File: config.mk
export PLATFORM = ihp-sg13g2
export DESIGN_NAME = bus_select_decoder_5_32
export DESIGN_NICKNAME = d
export VERILOG_FILES = /design/src/rtl/bus_select_decoder_5_32.sv
export SDC_FILE = /design/constraint.sdc
export NUM_CORES = 1
export LEC_CHECK = 0
export BUFFER_PORTS_ARGS = -buffer_cell sg13g2_buf_2
export CELL_PAD_IN_SITES_DETAIL_PLACEMENT = 0
export CELL_PAD_IN_SITES_GLOBAL_PLACEMENT = 2
export CORE_MARGIN = 22
export CORE_UTILIZATION = 30
export DETAILED_ROUTE_END_ITERATION = 7
export PLACE_DENSITY = 0.74
export REMOVE_ABC_BUFFERS = 1
export SLEW_MARGIN = 20
export SYNTH_ARGS = -nofsm -noshare
export SYNTH_HDL_FRONTEND = slang
export SYNTH_SLANG_ARGS = --single-unit
export TNS_END_PERCENT = 1
File: constraint.sdc
create_clock -name clk -period 1 [get_ports clk]
set_input_delay 0.05 -clock clk [delete_from_list [all_inputs] [get_ports clk]]
set_output_delay 0.05 -clock clk [all_outputs]
set_load 0.005 [all_outputs]
File: src/rtl/bus_select_decoder_5_32.sv
`default_nettype none
// +----------------------------------------------------------------------------+
// | Module   : bus_select_decoder_5_32                                         |
// | Purpose  : registered 5-to-32 one-hot bus-select decoder with hold, break- |
// |            before-make gap, illegal-code rejection and completion strobe.  |
// | Options  : BUS_DEC_QUEUE_EN adds a one-entry request queue.                |
// | Revision : 1.0                                                             |
// +----------------------------------------------------------------------------+
module bus_select_decoder_5_32 #(
  parameter int unsigned HOLD_CYCLES = 1,
  parameter logic [31:0] VALID_MASK  = 32'h06FF_FFFF
) (
  input  logic        clk,
  input  logic        clr,
  input  logic [4:0]  code,
  input  logic        valid,
  output logic        ready,
  input  logic        flush,
  output logic [31:0] sel,
  output logic        busy,
  output logic        done,
  output logic        err
);

  generate
    if (HOLD_CYCLES < 1 || HOLD_CYCLES > 255) begin : g_bad_hold
      $error("bus_select_decoder_5_32: HOLD_CYCLES must be in 1..255");
    end
  endgenerate

  localparam logic [7:0] C_HOLD_LOAD = 8'(HOLD_CYCLES - 1);

  typedef enum logic [1:0] {
    S_IDLE  = 2'd0,
    S_DRIVE = 2'd1,
    S_GAP   = 2'd2
  } state_t;

  state_t      r_state;
  logic [7:0]  r_cnt;
  logic [31:0] r_sel;
  logic        r_done;
  logic        r_err;

  logic        w_ready;
  logic        w_accept;
  logic        w_q_full;
  logic [4:0]  w_q_code;
  logic        w_disp_vld;
  logic [4:0]  w_disp_code;
  logic        w_disp_legal;

`ifdef BUS_DEC_QUEUE_EN
  logic        r_q_vld;
  logic [4:0]  r_q_code;

  assign w_ready  = ~r_q_vld;
  assign w_q_full = r_q_vld;
  assign w_q_code = r_q_code;

  // Only requests arriving during DRIVE are parked; IDLE and GAP dispatch directly.
  always_ff @(posedge clk or posedge clr) begin
    if (clr) begin
      r_q_vld  <= 1'b0;
      r_q_code <= 5'd0;
    end else if (r_state == S_GAP) begin
      r_q_vld  <= 1'b0;
    end else if (w_accept && (r_state == S_DRIVE)) begin
      r_q_vld  <= 1'b1;
      r_q_code <= code;
    end
  end
`else
  assign w_ready  = (r_state == S_IDLE);
  assign w_q_full = 1'b0;
  assign w_q_code = 5'd0;
`endif

  assign w_accept = valid && ready;

  // A new drive can start from IDLE (direct request) or from GAP (queued or direct).
  assign w_disp_vld   = ((r_state == S_IDLE) && w_accept) ||
                        ((r_state == S_GAP) && (w_q_full || w_accept));
  assign w_disp_code  = w_q_full ? w_q_code : code;
  assign w_disp_legal = VALID_MASK[w_disp_code];

  always_ff @(posedge clk or posedge clr) begin
    if (clr) begin
      r_state <= S_IDLE;
      r_cnt   <= 8'd0;
      r_sel   <= 32'd0;
      r_done  <= 1'b0;
      r_err   <= 1'b0;
    end else begin
      r_done <= 1'b0;
      r_err  <= 1'b0;
      case (r_state)
        S_IDLE, S_GAP: begin
          r_state <= S_IDLE;
          r_sel   <= 32'd0;
          r_cnt   <= 8'd0;
          if (w_disp_vld) begin
            if (w_disp_legal) begin
              r_state <= S_DRIVE;
              r_sel   <= 32'd1 << w_disp_code;
              r_cnt   <= C_HOLD_LOAD;
            end else begin
              r_err   <= 1'b1;
            end
          end
        end
        S_DRIVE: begin
          if (flush || (r_cnt == 8'd0)) begin
            r_state <= S_GAP;
            r_sel   <= 32'd0;
            r_cnt   <= 8'd0;
            r_done  <= 1'b1;
          end else begin
            r_cnt   <= r_cnt - 8'd1;
          end
        end
        default: begin
          r_state <= S_IDLE;
          r_sel   <= 32'd0;
          r_cnt   <= 8'd0;
        end
      endcase
    end
  end

  assign ready = w_ready & ~clr;
  assign sel   = r_sel;
  assign busy  = (r_state != S_IDLE);
  assign done  = r_done;
  assign err   = r_err;

endmodule
`default_nettype wire

File: ihp-sg13g2_excerpts/config.mk
# Excerpt of ihp-sg13g2/config.mk
# A value set with ?= is a default, which the design's own settings replace.
export DONT_USE_CELLS += \
sg13g2_lgcp_1 \
sg13g2_sighold \
sg13g2_slgcp_1 \
sg13g2_dfrbp_2
export IO_PLACER_V ?= Metal2
export IO_PLACER_H ?= Metal3
export CORE_MARGIN ?= 17.5
export PLACE_DENSITY ?= 0.65
export MIN_ROUTING_LAYER    ?= Metal2
export MAX_ROUTING_LAYER    ?= Metal5
File: ihp-sg13g2_excerpts/tech.lef
# Excerpt of ihp-sg13g2/lef/sg13g2_tech.lef
LAYER Metal2
  TYPE ROUTING ;
  DIRECTION VERTICAL ;
  PITCH 0.48 ;
  WIDTH 0.20 ;
END Metal2
LAYER Metal3
  TYPE ROUTING ;
  DIRECTION HORIZONTAL ;
  PITCH 0.42 ;
  WIDTH 0.20 ;
END Metal3
LAYER Metal4
  TYPE ROUTING ;
  DIRECTION VERTICAL ;
  PITCH 0.48 ;
  WIDTH 0.20 ;
END Metal4
LAYER Metal5
  TYPE ROUTING ;
  DIRECTION HORIZONTAL ;
  PITCH 0.42 ;
  WIDTH 0.20 ;
END Metal5
# Excerpt of ihp-sg13g2/lef/sg13g2_stdcell.lef
SITE CoreSite
  CLASS CORE ;
  SIZE 0.48 BY 3.78 ;
END CoreSite
File: ihp-sg13g2_excerpts/setRC.tcl
# Excerpt of ihp-sg13g2/setRC.tcl
# Resistance in kohm and capacitance in pF, per um of wire. Final timing uses extracted values instead.
set_layer_rc -layer Metal2 -resistance 2.53519E-03 -capacitance 1.69121E-04
set_layer_rc -layer Metal3 -resistance 1.54329E-03 -capacitance 1.82832E-04
set_layer_rc -layer Metal4 -resistance 6.31424E-04 -capacitance 1.66454E-04
set_layer_rc -layer Metal5 -resistance 6.84051E-04 -capacitance 8.57431E-05
set_wire_rc -signal -resistance 2.07259E-03 -capacitance 1.73072E-04
set_wire_rc -clock -resistance 2.48603E-03 -capacitance 1.44812E-04
File: ihp-sg13g2_excerpts/cells.lib
/* Excerpt of the cell library that the flow read, with its values unchanged. Cells: for some kinds
   of gate, the type with the most total area after synthesis (run 1). It also covers part of the
   worst setup path after layout (run 1). Delay tables are given for some arcs of that path. Further
   tables are examples, with their first few index points only. Everything else is left out. */
/* ihp-sg13g2/lib/sg13g2_stdcell_typ_1p20V_25C.lib */
library (sg13g2_stdcell_typ_1p20V_25C) {
  delay_model : table_lookup;
  capacitive_load_unit (1,pf);
  leakage_power_unit : "1pW";
  time_unit : "1ns";
  voltage_unit : "1V";
  input_threshold_pct_fall : 50;
  input_threshold_pct_rise : 50;
  nom_temperature : 25;
  nom_voltage : 1.2;
  output_threshold_pct_fall : 50;
  output_threshold_pct_rise : 50;
  slew_lower_threshold_pct_fall : 20;
  slew_lower_threshold_pct_rise : 20;
  slew_upper_threshold_pct_fall : 80;
  slew_upper_threshold_pct_rise : 80;
  operating_conditions (sg13g2_stdcell_typ_1p20V_25C) {
    process : 1;
    temperature : 25;
    voltage : 1.2;
  }
  power_lut_template (POWER_7x7ds1) {
    variable_1 : input_transition_time;
    variable_2 : total_output_net_capacitance;
  }
  lu_table_template (TIMING_DELAY_7x7ds1) {
    variable_1 : input_net_transition;
    variable_2 : total_output_net_capacitance;
  }
  power_lut_template (passive_POWER_7x1ds1) {
    variable_1 : input_transition_time;
  }
  cell (sg13g2_a21o_1) {
    area : 12.7008;
    cell_leakage_power : 158.296;
    pin (X) {
      direction : "output";
      function : "((A1*A2)+B1)";
      max_capacitance : 0.3;
      internal_power () {
        related_pin : "B1";
        rise_power (POWER_7x7ds1) {
          index_1 ("0.0186, 0.0966");
          index_2 ("0.001, 0.0234, 0.039");
          values ( \
            "0.0061412, 0.0065501, 0.00655151", \
            "0.00579136, 0.00613839, 0.00627015" \
          );
        }
      }
    }
    pin (A1) {
      direction : "input";
      capacitance : 0.00271758;
      rise_capacitance : 0.00270998;
      fall_capacitance : 0.00272519;
    }
    pin (A2) {
      direction : "input";
      capacitance : 0.00280734;
      rise_capacitance : 0.00285139;
      fall_capacitance : 0.00276328;
    }
    pin (B1) {
      direction : "input";
      capacitance : 0.00263163;
      rise_capacitance : 0.00269596;
      fall_capacitance : 0.00256731;
    }
  }
  cell (sg13g2_buf_8) {
    area : 23.5872;
    pin (X) {
      direction : "output";
      function : "A";
      max_capacitance : 2.4;
      timing () {
        related_pin : "A";
        timing_sense : positive_unate;
        timing_type : combinational;
        cell_rise (TIMING_DELAY_7x7ds1) {
          index_1 ("0.0186, 0.0966, 0.174, 0.3294, 0.6408, 1.263, 2.5074");
          index_2 ("0.001, 0.1872, 0.312, 0.5184, 0.864, 1.44, 2.4");
          values ( \
            "0.0558704, 0.128711, 0.172578, 0.244419, 0.365035, 0.565099, 0.898737", \
            "0.0936785, 0.167695, 0.211413, 0.283443, 0.403843, 0.604508, 0.938082", \
            "0.118276, 0.194256, 0.23788, 0.309986, 0.430223, 0.630608, 0.964049", \
            "0.153844, 0.234287, 0.277558, 0.348997, 0.468887, 0.668695, 1.00243", \
            "0.202884, 0.292883, 0.335451, 0.406911, 0.526009, 0.725633, 1.05896", \
            "0.269509, 0.377137, 0.419155, 0.489546, 0.608051, 0.806617, 1.13888", \
            "0.359444, 0.487487, 0.536873, 0.606497, 0.725066, 0.923544, 1.25452" \
          );
        }
      }
    }
    pin (A) {
      direction : "input";
      capacitance : 0.00856578;
      rise_capacitance : 0.00870885;
      fall_capacitance : 0.00842272;
    }
  }
  cell (sg13g2_dfrbpq_1) {
    area : 48.9888;
    cell_leakage_power : 510.516;
    pin (Q) {
      direction : "output";
      function : "IQ";
      max_capacitance : 0.3;
    }
    pin (CLK) {
      direction : "input";
      capacitance : 0.00276968;
      rise_capacitance : 0.00296935;
      fall_capacitance : 0.00253673;
      internal_power () {
        rise_power (passive_POWER_7x1ds1) {
          index_1 ("0.0186, 0.0966, 0.174");
          values ( \
            "0.0110468, 0.0106605, 0.0106869" \
          );
        }
      }
    }
    pin (D) {
      direction : "input";
      capacitance : 0.00141962;
      rise_capacitance : 0.00140953;
      fall_capacitance : 0.00142972;
    }
    pin (RESET_B) {
      direction : "input";
      capacitance : 0.00508666;
      rise_capacitance : 0.00509659;
      fall_capacitance : 0.00507838;
    }
    ff (IQ,IQN) {
      clear : "RESET_B'";
      clocked_on : "CLK";
      next_state : "D";
    }
  }
  cell (sg13g2_nand4_1) {
    area : 10.8864;
    pin (Y) {
      direction : "output";
      function : "!(A*B*C*D)";
      max_capacitance : 0.3;
      timing () {
        related_pin : "A";
        timing_sense : negative_unate;
        timing_type : combinational;
        cell_fall (TIMING_DELAY_7x7ds1) {
          index_1 ("0.0186, 0.0966, 0.174, 0.3294, 0.6408, 1.263, 2.5074");
          index_2 ("0.001, 0.0234, 0.039, 0.0648, 0.108, 0.18, 0.3");
          values ( \
            "0.0571422, 0.23621, 0.358715, 0.560983, 0.899797, 1.46363, 2.40448", \
            "0.0832838, 0.269501, 0.392465, 0.595222, 0.934148, 1.49842, 2.43911", \
            "0.101703, 0.302745, 0.426483, 0.629321, 0.968394, 1.53301, 2.47339", \
            "0.128065, 0.362824, 0.492718, 0.69756, 1.03638, 1.60097, 2.54196", \
            "0.166688, 0.458366, 0.607765, 0.829731, 1.17673, 1.74079, 2.68016", \
            "0.222943, 0.598115, 0.783269, 1.04512, 1.43144, 2.02012, 2.9652", \
            "0.306275, 0.798252, 1.03454, 1.36326, 1.83016, 2.50546, 3.51282" \
          );
        }
      }
    }
    pin (A) {
      direction : "input";
      capacitance : 0.00287103;
      rise_capacitance : 0.00290247;
      fall_capacitance : 0.00283958;
    }
    pin (B) {
      direction : "input";
      capacitance : 0.00301034;
      rise_capacitance : 0.00310698;
      fall_capacitance : 0.00291369;
    }
    pin (C) {
      direction : "input";
      capacitance : 0.00302907;
      rise_capacitance : 0.00313842;
      fall_capacitance : 0.00291972;
    }
    pin (D) {
      direction : "input";
      capacitance : 0.00299934;
      rise_capacitance : 0.00312127;
      fall_capacitance : 0.00287742;
    }
  }
  cell (sg13g2_nor2_1) {
    area : 7.2576;
    cell_leakage_power : 82.9235;
    pin (Y) {
      direction : "output";
      function : "!(A+B)";
      max_capacitance : 0.3;
    }
    pin (A) {
      direction : "input";
      capacitance : 0.00304068;
      rise_capacitance : 0.00301218;
      fall_capacitance : 0.00306918;
    }
    pin (B) {
      direction : "input";
      capacitance : 0.00291906;
      rise_capacitance : 0.00299277;
      fall_capacitance : 0.00284534;
    }
  }
}
# [Yosys cells after proc, flatten, opt, wreduce, memory -nomap -nowiden]
# Memories as Yosys holds them, arrays and structs flattened.
# Cells that the tools add are included.
[word_totals] ram_bits=0 latch_bits=0 rom_bits=32 n_memories=1 output_inout_bits=36 input_bits=9 elab_cells=39 reg_bits=44
[op_classes] add_sub_neg=1 n_mul=0 n_reduce_logical=9 div_mod_pow=0 eq_ne=3 magnitude_cmp=1 bitwise=2 shift=1 mux=16
[mem_list] name="(no name shown)" depth=32 width=1 read_ports=1 rd_ports_with_merged_regs=0 wr=0 line="85" rtl="assign w_disp_legal = VALID_MASK[w_disp_code];"
[ops] op="$mux W32" n=3
[ops] op="$pmux W32 S2" n=1
[ops] op="$shl A1 B5 Y32 const A" n=1
[ops] op="$mux W8" n=2
[ops] op="$logic_not A8 Y1" n=1
[ops] op="$mux W1" n=8
[ops] op="$sub A8 B1 Y8 const B" n=1
[ops] op="$lt A5 B6 Y1 const B" n=1
[ops] op="$pmux W2 S2" n=1
[ops] op="$logic_and A1 B1 Y1" n=3
[ops] op="$eq A2 B1 Y1 const B" n=1
[ops] op="$eq A2 B2 Y1 const B" n=1
[ops] op="$logic_not A2 Y1" n=1
[ops] op="$logic_or A1 B1 Y1" n=2
[ops] op="$mux W2" n=1
[ops] op="$ne A2 B2 Y1 const B" n=1
[ops] op="$reduce_bool A2 Y1" n=1
[ops] op="$reduce_or A2 Y1" n=1
[ops] op="$and A1 B1 Y1" n=1
[ops] op="$not A1 Y1" n=1

# [Longest topological paths before layout]
# Gate-level depths: netlist (run 1).
[depth] word_depth=7 mapped_depth=6 ltp_nobuf=4

# [Least setup slack after synthesis (run 1)]
# No wires, ideal clock.
[synth_timing] path_type="reg-to-reg" from="register r_cnt[0]" to="register r_sel[0], in the netlist sel[0]" period_less_slack_ns=1.042 required_ns=0.881 setup_time_ns=0.119 t_arrival_ns=0.923 setup_slack_ns=-0.042 stages_incl_launch_ff=7 path_buffers=2 cell_sequence="dfrbpq_1 -> nor4_2 -> nand3_1 -> and2_1 -> buf_4 -> buf_4 -> a21o_1"
[synth_between] elab_chain_cells=3
[synth_rtl] item="start: declaration" line="40" rtl="logic [7:0] r_cnt;"
[synth_rtl] item="start signal: assignment" line="119" rtl="r_cnt <= r_cnt - 8'd1;"
[synth_rtl] item="$logic_not A8 Y1" line="113" rtl="if (flush || (r_cnt == 8'd0)) begin"
[synth_rtl] item="$logic_or A1 B1 Y1" line="113"
[synth_rtl] item="$ne A2 B2 Y1 (no line)"
[synth_rtl] item="end signal: assignment" line="105" rtl="r_sel <= 32'd1 << w_disp_code;"
[synth_rtl] item="end: declaration" line="41" rtl="logic [31:0] r_sel;"
# No other way between the ends.
# A chain may end at the register's enable or synchronous reset.

# [Worst setup path after layout (run 1)]
[layout_timing] from="register r_state[0]" to="register r_sel[17], in the netlist sel[17]"
[layout_between] elab_chain_cells=7 word_cells_on_any_way=12 cone_classes="eq/ne (3); mux (2); bitwise (1); reduce/logical (6)"
[layout_rtl] item="start: declaration" line="39" rtl="state_t r_state;"
[layout_rtl] item="start signal: assignment" line="89" rtl="r_state <= S_IDLE;"
[layout_rtl] item="start signal: assignment" line="99" rtl="r_state <= S_IDLE;"
[layout_rtl] item="start signal: assignment" line="104" rtl="r_state <= S_DRIVE;"
[layout_rtl] item="$logic_not A2 Y1" line="74, 82, 97"
[layout_rtl] item="$and A1 B1 Y1" line="131" rtl="assign ready = w_ready & ~clr;"
[layout_rtl] item="$logic_and A1 B1 Y1" line="79" rtl="assign w_accept = valid && ready;"
[layout_rtl] item="$logic_and A1 B1 Y1 (on tied branches)" line="82, 83"
[layout_rtl] item="$logic_or A1 B1 Y1" line="82" rtl="assign w_disp_vld = ((r_state == S_IDLE) && w_accept) ||"
[layout_rtl] item="$mux W32" line="102" rtl="if (w_disp_vld) begin"
[layout_rtl] item="$pmux W32 S2" line="97" rtl="case (r_state)"
# Parallel ways exist; a longest one is shown, timed or not.

# [The excerpt's cells in the synthesized netlist (run 1)]
[synth_cells_by_type] cell="dfrbpq_1" n=38 total_area_um2=1861.6
[synth_cells_by_type] cell="a21o_1" n=26 total_area_um2=330.2
[synth_cells_by_type] cell="nor2_1" n=24 total_area_um2=174.2
[synth_cells_by_type] cell="nand4_1" n=4 total_area_um2=43.5
[synth_cells_by_type] cell="types not in the excerpt (20)" n=63 total_area_um2=595.1
[synth_cells_by_type] cell="total" n=155 total_area_um2=3004.6

# [Worst setup path after layout (run 1), arc by arc]
# Extracted parasitics: loads include the wires, and delays are computed at the effective capacitance, not at the whole load.
[layout_path_start] path_type="reg-to-reg" launch_clk_at_ns=0.2230
[layout_arcs] cell="dfrbpq_2" arc="CLK -> Q" edge_in_out="rise -> fall" input_wire_delay_ns=0.0000 input_slew_ns=0.0393 output_load_pF=0.0124 cell_delay_ns=0.1924
[layout_arcs] cell="nor3_2" arc="A -> Y" edge_in_out="fall -> rise" input_wire_delay_ns=0.0001 input_slew_ns=0.0324 output_load_pF=0.0136 cell_delay_ns=0.1305
[layout_arcs] cell="buf_8" arc="A -> X" edge_in_out="rise -> rise" input_wire_delay_ns=0.0002 input_slew_ns=0.1190 output_load_pF=0.0307 cell_delay_ns=0.1125
[layout_arcs] cell="buf_2" arc="A -> X" edge_in_out="rise -> rise" input_wire_delay_ns=0.0007 input_slew_ns=0.0324 output_load_pF=0.0077 cell_delay_ns=0.0730
[layout_arcs] cell="nand4_1" arc="A -> Y" edge_in_out="rise -> fall" input_wire_delay_ns=0.0000 input_slew_ns=0.0278 output_load_pF=0.0068 cell_delay_ns=0.1070
[layout_arcs] cell="buf_2" arc="A -> X" edge_in_out="fall -> fall" input_wire_delay_ns=0.0001 input_slew_ns=0.1100 output_load_pF=0.0139 cell_delay_ns=0.1192
[layout_arcs] cell="nor2_2" arc="A -> Y" edge_in_out="fall -> rise" input_wire_delay_ns=0.0002 input_slew_ns=0.0359 output_load_pF=0.0034 cell_delay_ns=0.0520
[layout_arcs] cell="a21o_1" arc="B1 -> X" edge_in_out="rise -> rise" input_wire_delay_ns=0.0000 input_slew_ns=0.0446 output_load_pF=0.0037 cell_delay_ns=0.0723
[layout_path_end] t_arrival_ns=1.0831 required_ns=1.1100 setup_slack_ns=0.0269

==> results.yml, run 1 <==
grt:
  grt_max_degree: 9
  grt_pass1_wl_um: 9130
  antenna_found_initial: 0
  grt_pass1_vias: 1444
  track_usage: 0.0401
  overflow: 0
sta:
  maxSlewViolCount: 0
  clock_skew_ps: 2.87
  tns_ps: 0
  fmax_ghz: 1.03
  min_period_ps: 973
  drv_fanout: 0
  hold_violations: 0
  setup_violations: 0
  period_share: 0.973
  max_slew_margin: 0.908
  holdWs_ps: 71.2
  rsz0062_at_grt: "yes"
  tightestPinTransition_ps: 230
clock_network:
  htreeDepth: 3
  clock_latency_ps: 220
  cts_root_buf: "buf_4"
  clock-sinks: 38
  cts.clk_slew.worst_paths_ps: 40
  cts_max_path_buffers: 2
  cts_tree: "built"
  numCtsBuffers: 9
route:
  wl_per_cell_um: 25.2
  routed_wl_um: 5880
  via_per_inst: 5.50
  ant_nets: 0
  drt-initial-drc-count: 37
  drt_pass1_iterations: 3
  drcViolationCount: 0
  via_count: 1281
setup_path:
  crit_required_ps: 1110
  cp_top_family: "buffers and inverters"
  reg2reg_setup_slack_ps: 30
  crit_cells: 7
  cp.arrival_ps: 1080
  crit_type: "register to register"
  cp_slowest_cell: "dfrbpq_2"
  startpoint: "r_state[0]"
  reg2reg_depth: 7
  endpoint_kind: "register"
  crit_end: "sel[17]"
  cp-start-kind: "register"
  critPathMostFrequentCell: "buf_2"
  cp_num_buf_inv: 3
  crit_chain: "nor3_2, buf_8, buf_2, nand4_1, buf_2, nor2_2, a21o_1"
  rr_endpoint: "sel[17]"
  reg2reg_from: "r_state[0]"
  path_max_fanout: 5
  crit_path_max_incr_delay_ps: 190
die:
  placeableCoreArea_sq_um: 9810
  io_pins: 45
  fp-row-count: 26
  die_w_um: 144
  die_y_um: 144
  start_util: 0.306
  taps: 0
  die_area_sq_um: 20800
yosys:
  synthTopCellsByArea: "dfrbpq_1, a21o_1, nor2_1, a21oi_1, nor3_1"
  synth.distinct_cells: 24
  ys.flop_type: "dfrbpq_1"
  yosys.cell_count.top_type: "dfrbpq_1"
  ys_warn_count: 1
  yosys.area.top_type_share: 0.620
  ys_seq_area_frac: 0.620
  ys_ff_latch: 38
  synth_top_area_cell: "dfrbpq_1"
  synth_area_sq_um: 3000
  synth.avg_cell_area_sq_um: 19.4
  yosys-top-cells-count: "dfrbpq_1, a21o_1, nor2_1"
  netlist_instances: 155
min_path:
  hold_class: "primary input to register"
pwr:
  p_leak_uw: 0.392
  ir_drop_mv: 6.56
  power_uw: 2870
  powerDensity_nw_per_um2: 761
job:
  drv_cap: 0
outcome:
  status: "finished, final reports clean"
placement:
  place_hpwl_um: 4610
  io_buffers: 38
  place.gp.congestion: 0.528
cells_and_area:
  drive_gt1_frac: 0.296
  syn2layout_area_growth_pct: 25.4
  antenna_cells: 0
  final_nets: 242
final cells by class:
cell class / instances / area [sq um]
multi-input cells: 102 / 1040
inverters: 4 / 21.8
tie cells: 6 / 43.5
repair buffers: 72 / 650
clock buffers: 9 / 131
fillers: 643 / 6050
clock inverters: 2 / 10.9
flip-flops and latches: 38 / 1870
tightest hold or removal path, cell delays in order:
cell,delay (ps)
buf_2,80
a21oi_1,70
nor3_1,50
kinds of logic (layout without fill, tap and decap cells):
logic type	Yosys count	in the layout	share of synthesized area
other cells	1	6	0.00242
buf+inv	14	87	0.0386
xor+xnor	2	2	0.00966
compound gates	36	36	0.140
flops	38	38	0.620
simple gates	64	64	0.190
where the power goes:
part           switching (uW)  internal (uW)
clock                     327            335
combinational            76.9           54.5
sequential               4.34           2070
total                     408           2460
repair_timing:
action                                  4_1_cts  5_1_grt
endpoints found under the setup margin       16       34
pin swaps                                     2        4
endpoints found under the hold margin         1        0
gates resized for setup                       2       15
hold buffers                                  1        0
setup buffers                                 2        2
how the worst min path moves through the flow:
stage | start | end | slack (ps) | cells past startpoint
after global placement | flush | done | 240 | 3
after detailed placement | flush | r_state[1] | 240 | 3
after global routing | code[4] | sel[3] | 50 | 3
after floorplan | clr | ready | 140 | 1
final | code[2] | err | 70 | 3
after CTS | code[1] | sel[12] | 60 | 3
through the flow:
| step | setup slack [ps] | instance area [sq um] | utilization | std cells |
|---|---|---|---|---|
| 3_3_place_gp | -42.9 | 3510 | 0.358 | 217 |
| 6_report | 26.9 | 3770 | 0.384 | 233 |
| 4_1_cts | -11.1 | 3690 | 0.376 | 231 |
| 5_1_grt | -51.1 | 3770 | 0.384 | 233 |
| 2_1_floorplan | -89.6 | 2950 | - | 150 |
| 3_5_place_dp | -39.0 | 3510 | 0.358 | 217 |
per-layer routing:
metal | GRT usage | routed length, um
Metal2 | 0.0879 | 3030
Metal3 | 0.0739 | 2810
Metal5 | 0 | 0
Metal4 | 0 | 31
registers in the layout (all words and copies together), names as in the netlist:
name,flops
done,1
err,1
sel,26
r_state,2
r_cnt,8
layout by cell type, fill, tap and decap left out, types with 5 or more instances in the layout:
cell,synthesis,routed
a21oi_1,7,7
buf_4,3,12
inv_1,4,6
buf_1,7,23
or2_1,6,6
dfrbpq_1,38,35
a21o_1,26,26
nand2_1,7,5
buf_2,0,44
nor3_1,6,6
tielo,1,6
nor2_1,24,20
No activity file was read; power rests on OpenSTA's default activity.
==> run 2: changes to the inputs <==
--- a/config.mk
+++ b/config.mk
@@ -11,7 +11,7 @@
 export CORE_MARGIN = 22
 export CORE_UTILIZATION = 30
 export DETAILED_ROUTE_END_ITERATION = 7
-export PLACE_DENSITY = 0.74
+export PLACE_DENSITY = 0.71
 export REMOVE_ABC_BUFFERS = 1
 export SLEW_MARGIN = 20
 export SYNTH_ARGS = -nofsm -noshare
==> constraint.sdc (replaced) <==
create_clock -name clk -period 1.2 [get_ports clk]
set_input_delay 0.06 -clock clk [delete_from_list [all_inputs] [get_ports clk]]
set_output_delay 0.06 -clock clk [all_outputs]
set_load 0.005 [all_outputs]
==> run 2 against run 1 <==
Net effect:
- non-clock buffer count down 19
- power shrank 17%
- first-iteration DRC count rose by 19%
- largest power group unchanged
- setup slack improved by 70 ps
- highest routed layer unchanged
- largest cell class unchanged
- cell count down 8.2%
- sequential share of layout area increased by 2.8 points
==> results.yml, run 2 (synthesis results as in run 1) <==
clock_network:
  numCtsBuffers: 9
  cts_root_buf: "buf_4"
  htreeDepth: 3
  cts_resized: 0
  cts_max_path_buffers: 2
  cts.clk_slew.worst_paths_ps: 40
  cts_setup_buffers: 0
  cts_tree: "built"
  clock_latency_ps: 220
  clock-sinks: 38
  hold_buffers: 0
setup_path:
  cp_slowest_cell: "nand4_1"
  crit_required_ps: 1310
  cp_top_family: "simple AND/OR/NAND/NOR gates"
  path_max_fanout: 7
  cp-start-kind: "register"
  crit_path_max_incr_delay_ps: 310
  endpoint_kind: "register"
  crit_chain: "nor3_2, nand4_1, nor3_1, a21o_1"
  cp_num_buf_inv: 0
  crit_type: "register to register"
  cp.arrival_ps: 1210
job:
  drv_cap: 0
route:
  wl_per_cell_um: 28.9
  via_per_inst: 5.77
  drt-initial-drc-count: 44
  ant_nets: 0
  routed_wl_um: 6170
  via_count: 1235
  drt_pass1_iterations: 4
  drcViolationCount: 0
die:
  fp-row-count: 26
  die_y_um: 144
  start_util: 0.306
  io_pins: 45
  die_w_um: 144
  taps: 0
  die_area_sq_um: 20800
  placeableCoreArea_sq_um: 9810
grt:
  track_usage: 0.0420
  antenna_found_initial: 0
  overflow: 0
  grt_pass1_wl_um: 9380
  grt_pass1_vias: 1349
  grt_max_degree: 9
pwr:
  pwr-share-comb: 0.038
  p_sw_uw: 344
  sw_frac_of_total: 0.145
  p_clk_frac: 0.236
  seqPwrFrac: 0.726
  power.internal_uw: 2030
  powerDensity_nw_per_um2: 669
  ir_drop_mv: 3.61
  p_leak_uw: 0.407
cells_and_area:
  drive_gt1_frac: 0.252
  stdcell_count: 214
  final_cell_mix: "buf_2, dfrbpq_1, a21o_1"
  syn2layout_area_growth_pct: 18.2
  mostFrequentLayoutCell: "buf_2"
  utilization: 0.362
  largest_register_ff_count: 26
  antenna_cells: 0
  nFillCells: 630
  final_nets: 223
sta:
  max_slew_margin: 0.894
  min_period_ps: 1100
  clock_skew_ps: 4.46
  tns_ps: 0
  tightestPinTransition_ps: 266
  fmax_ghz: 0.907
  setup_ws_ps: 97.2
  maxSlewViolCount: 0
  period_share: 0.919
  hold_violations: 0
  rsz0062_at_grt: "no"
  holdWs_ps: 36.4
  setup_violations: 0
  drv_fanout: 0
placement:
  place_inst: 203
  place.gp.congestion: 0.506
  place_ws_ps: 68.1
  place_hpwl_um: 4960
  io_buffers: 38
outcome:
  status: "finished, final reports clean"
min_path:
  hold_class: "primary input to register"
==> run 2: changes by cell type in the layout (fill, tap and decap cells not counted), sizes merged <==
cell	before	now
buf	80	62
dlygate4sd3	1	0
==> run 2: tightest hold or removal path: cells and delay by family <==
family	cells	cell delay [ps]
AO/OA/AOI/OAI	1	60
buffers and inverters	2	110
==> run 2: per-layer routing <==
metal / wire [um] / share of wire / global-route usage
Metal5: 0 / 0 / 0
Metal4: 51 / 0.0083 / 0
Metal3: 2520 / 0.41 / 0.0623
Metal2: 3600 / 0.58 / 0.112
==> run 2: final cells by class <==
type / count / area, sq um / area share
Clock inverter: 2 / 10.9 / 0.00306
Multi-Input combinational cell: 102 / 1020 / 0.288
Sequential cell: 38 / 1860 / 0.524
Timing Repair Buffer: 53 / 461 / 0.130
Inverter: 4 / 21.8 / 0.00613
Tie cell: 6 / 43.5 / 0.0123
Clock buffer: 9 / 131 / 0.0368
==> run 2: final timing paths <==
kind / start / cells past startpoint / endpoint / slack (ps)
worst max register to register: r_state[1] / 4 / sel[12] / 100
worst max-delay path: r_state[1] / 4 / sel[12] / 100
worst min register to register: r_cnt[7] / 1 / r_cnt[7] / 280
min in group asynchronous: clr / 2 / r_state[1] / 130
worst min-delay path: flush / 3 / r_state[1] / 40
max in group asynchronous: clr / 4 / sel[2] / 690
==> run 2: power groups by stage <==
stage	registers (uW)	clock network, uW	logic [uW]
2_1_floorplan	1750	0	42.1
3_3_place_gp	1750	0	88.2
3_5_place_dp	1750	0	90.2
4_1_cts	1730	579	90.5
5_1_grt	1720	628	103
6_report	1730	560	91.1
==> run 2: per-stage QoR <==
step	instance area, sq um	total power, uW
4_1_cts	3550	2400
5_1_grt	3550	2460
2_1_floorplan	2950	1790
3_3_place_gp	3410	1830
3_5_place_dp	3410	1840
6_report	3550	2380
==> run 3: changes to the inputs <==
--- a/config.mk
+++ b/config.mk
@@ -9,9 +9,9 @@
 export CELL_PAD_IN_SITES_DETAIL_PLACEMENT = 0
 export CELL_PAD_IN_SITES_GLOBAL_PLACEMENT = 2
 export CORE_MARGIN = 22
-export CORE_UTILIZATION = 30
+export CORE_UTILIZATION = 37
 export DETAILED_ROUTE_END_ITERATION = 7
-export PLACE_DENSITY = 0.71
+export PLACE_DENSITY = 0.85
 export REMOVE_ABC_BUFFERS = 1
 export SLEW_MARGIN = 20
 export SYNTH_ARGS = -nofsm -noshare
==> run 3 against run 2 <==
Net effect:
- sequential share of layout area up 0.16 points
- power about the same
- clock skew about the same
- count of clock-buffer cells in the layout unchanged
- register-to-register slack about the same
- critical path type unchanged
==> results.yml, run 3 (synthesis results as in run 1) <==
die:
  placeableCoreArea_sq_um: 7800
  fp-row-count: 23
  die_w_um: 134
  die_area_sq_um: 18000
  die_y_um: 134
  start_util: 0.385
  taps: 0
  io_pins: 45
cells_and_area:
  final_cell_mix: "buf_2, dfrbpq_1, a21o_1"
  ff_latch_area_sq_um: 1860
  utilization: 0.454
  multi_input_area_sq_um: 1020
  syn2layout_area_growth_pct: 17.9
  antenna_cells: 0
  nFillCells: 475
  mostFrequentLayoutCell: "buf_2"
  final_nets: 220
  largest_register_ff_count: 26
  final_design_area_no_fill_sq_um: 3540
  drive_gt1_frac: 0.246
pwr:
  power.internal_uw: 2030
  ir_drop_mv: 7.88
  seqPwrFrac: 0.726
  sw_frac_of_total: 0.145
  power_uw: 2380
  powerDensity_nw_per_um2: 672
  p_leak_uw: 0.280
  p_clk_frac: 0.235
  pwr-share-comb: 0.039
  p_sw_uw: 345
sta:
  clock_skew_ps: 4.75
  period_share: 0.925
  setup_violations: 0
  hold_violations: 0
  maxSlewViolCount: 0
  fmax_ghz: 0.901
  holdWs_ps: 42.7
  min_period_ps: 1110
  tightestPinTransition_ps: 281
  rsz0062_at_grt: "yes"
  max_slew_margin: 0.888
  setup_ws_ps: 89.9
  drv_fanout: 0
setup_path:
  crit_chain: "nor3_2, nand4_1, nor3_1, a21o_1"
  cp_top_family: "simple AND/OR/NAND/NOR gates"
  crit_type: "register to register"
  crit_required_ps: 1310
  reg2reg_from: "r_state[1]"
  reg2reg_depth: 4
  cp.arrival_ps: 1220
  reg2reg_setup_slack_ps: 90
  crit_path_max_incr_delay_ps: 300
  cp_num_buf_inv: 0
  endpoint_kind: "register"
  rr_endpoint: "sel[20]"
  cp_slowest_cell: "nand4_1"
  cp-start-kind: "register"
  path_max_fanout: 7
route:
  via_count: 1248
  wl_metal3_um: 2730
  drcViolationCount: 0
  routed_wl_um: 5990
  wl_metal2_um: 3180
  wl_per_cell_um: 28.4
  wl_metal4_um: 71
  drt_pass1_iterations: 4
  drt-initial-drc-count: 75
  ant_nets: 0
  via_per_inst: 5.91
clock_network:
  clock_latency_ps: 220
  cts_tree: "built"
  cts_setup_buffers: 0
  numCtsBuffers: 9
  cts.clk_slew.worst_paths_ps: 40
  clock-sinks: 38
  htreeDepth: 3
  cts_max_path_buffers: 2
  cts_root_buf: "buf_4"
  hold_buffers: 0
  cts_resized: 0
grt:
  track_usage: 0.0483
  grt_pass1_wl_um: 9190
  grt_max_degree: 9
  overflow: 0
  grt_pass1_vias: 1370
  antenna_found_initial: 0
placement:
  place_hpwl_um: 4840
  place_ws_ps: 56.0
  place.gp.congestion: 0.530
  placed_cell_area_sq_um: 3400
  io_buffers: 38
outcome:
  status: "finished, final reports clean"
job:
  drv_cap: 0
min_path:
  min_to: "done"
  whs_path_depth: 3
  hold_class: "primary input to register"
  min_from: "flush"
run 3: changes by cell type in the layout (fill, tap and decap cells not counted):
cell   change
buf_8      +1
buf_1      -1
buf_2      -3
run 3: metal layers:
layer   global-route usage  vias to the layer above  share of wire
Metal1                   -                      664              -
Metal2               0.118                      565           0.53
Metal3              0.0802                       19           0.46
Metal4                   0                        0          0.012
Metal5                   0                        -              0
run 3: layout make-up:
cell class | instances | share of cell area
timing repair buffer | 50 | 0.127
clock buffer | 9 | 0.0369
multi-input combinational | 102 | 0.289
clock inverter | 2 | 0.00307
inverter | 4 | 0.00615
sequential | 38 | 0.526
tie | 6 | 0.0123
run 3: worst max-delay path by stage:
stage / start / endpoint / slack (ps) / depth (start not counted)
6_report: r_state[1] / sel[20] / 90 / 4
5_1_grt: r_state[1] / sel[12] / -30 / 4
4_1_cts: r_state[1] / sel[1] / 40 / 4
3_5_place_dp: r_state[1] / sel[1] / 60 / 4
3_3_place_gp: r_state[1] / sel[1] / 120 / 4
2_1_floorplan: r_cnt[0] / sel[0] / 110 / 4
run 3: stage by stage:
stage	std cells	setup TNS (ps)
floorplan	150	0
global placement	200	0
detailed placement	200	0
CTS	211	0
global route	211	-44.1
finish	211	0
run 3: worst reg2reg max path, stage by stage (launching register included):
cell,delay (ps)
dfrbpq_1,200
nor3_2,260
nand4_1,300
nor3_1,140
a21o_1,100
run 3: power groups by stage:
stage / sequential [uW] / combinational, uW / clock [uW]
CTS: 1730 / 92.8 / 576
global route: 1720 / 104 / 630
detailed placement: 1750 / 92.7 / 0
finish: 1730 / 93.2 / 560
global placement: 1750 / 89.2 / 0
floorplan: 1750 / 42.1 / 0
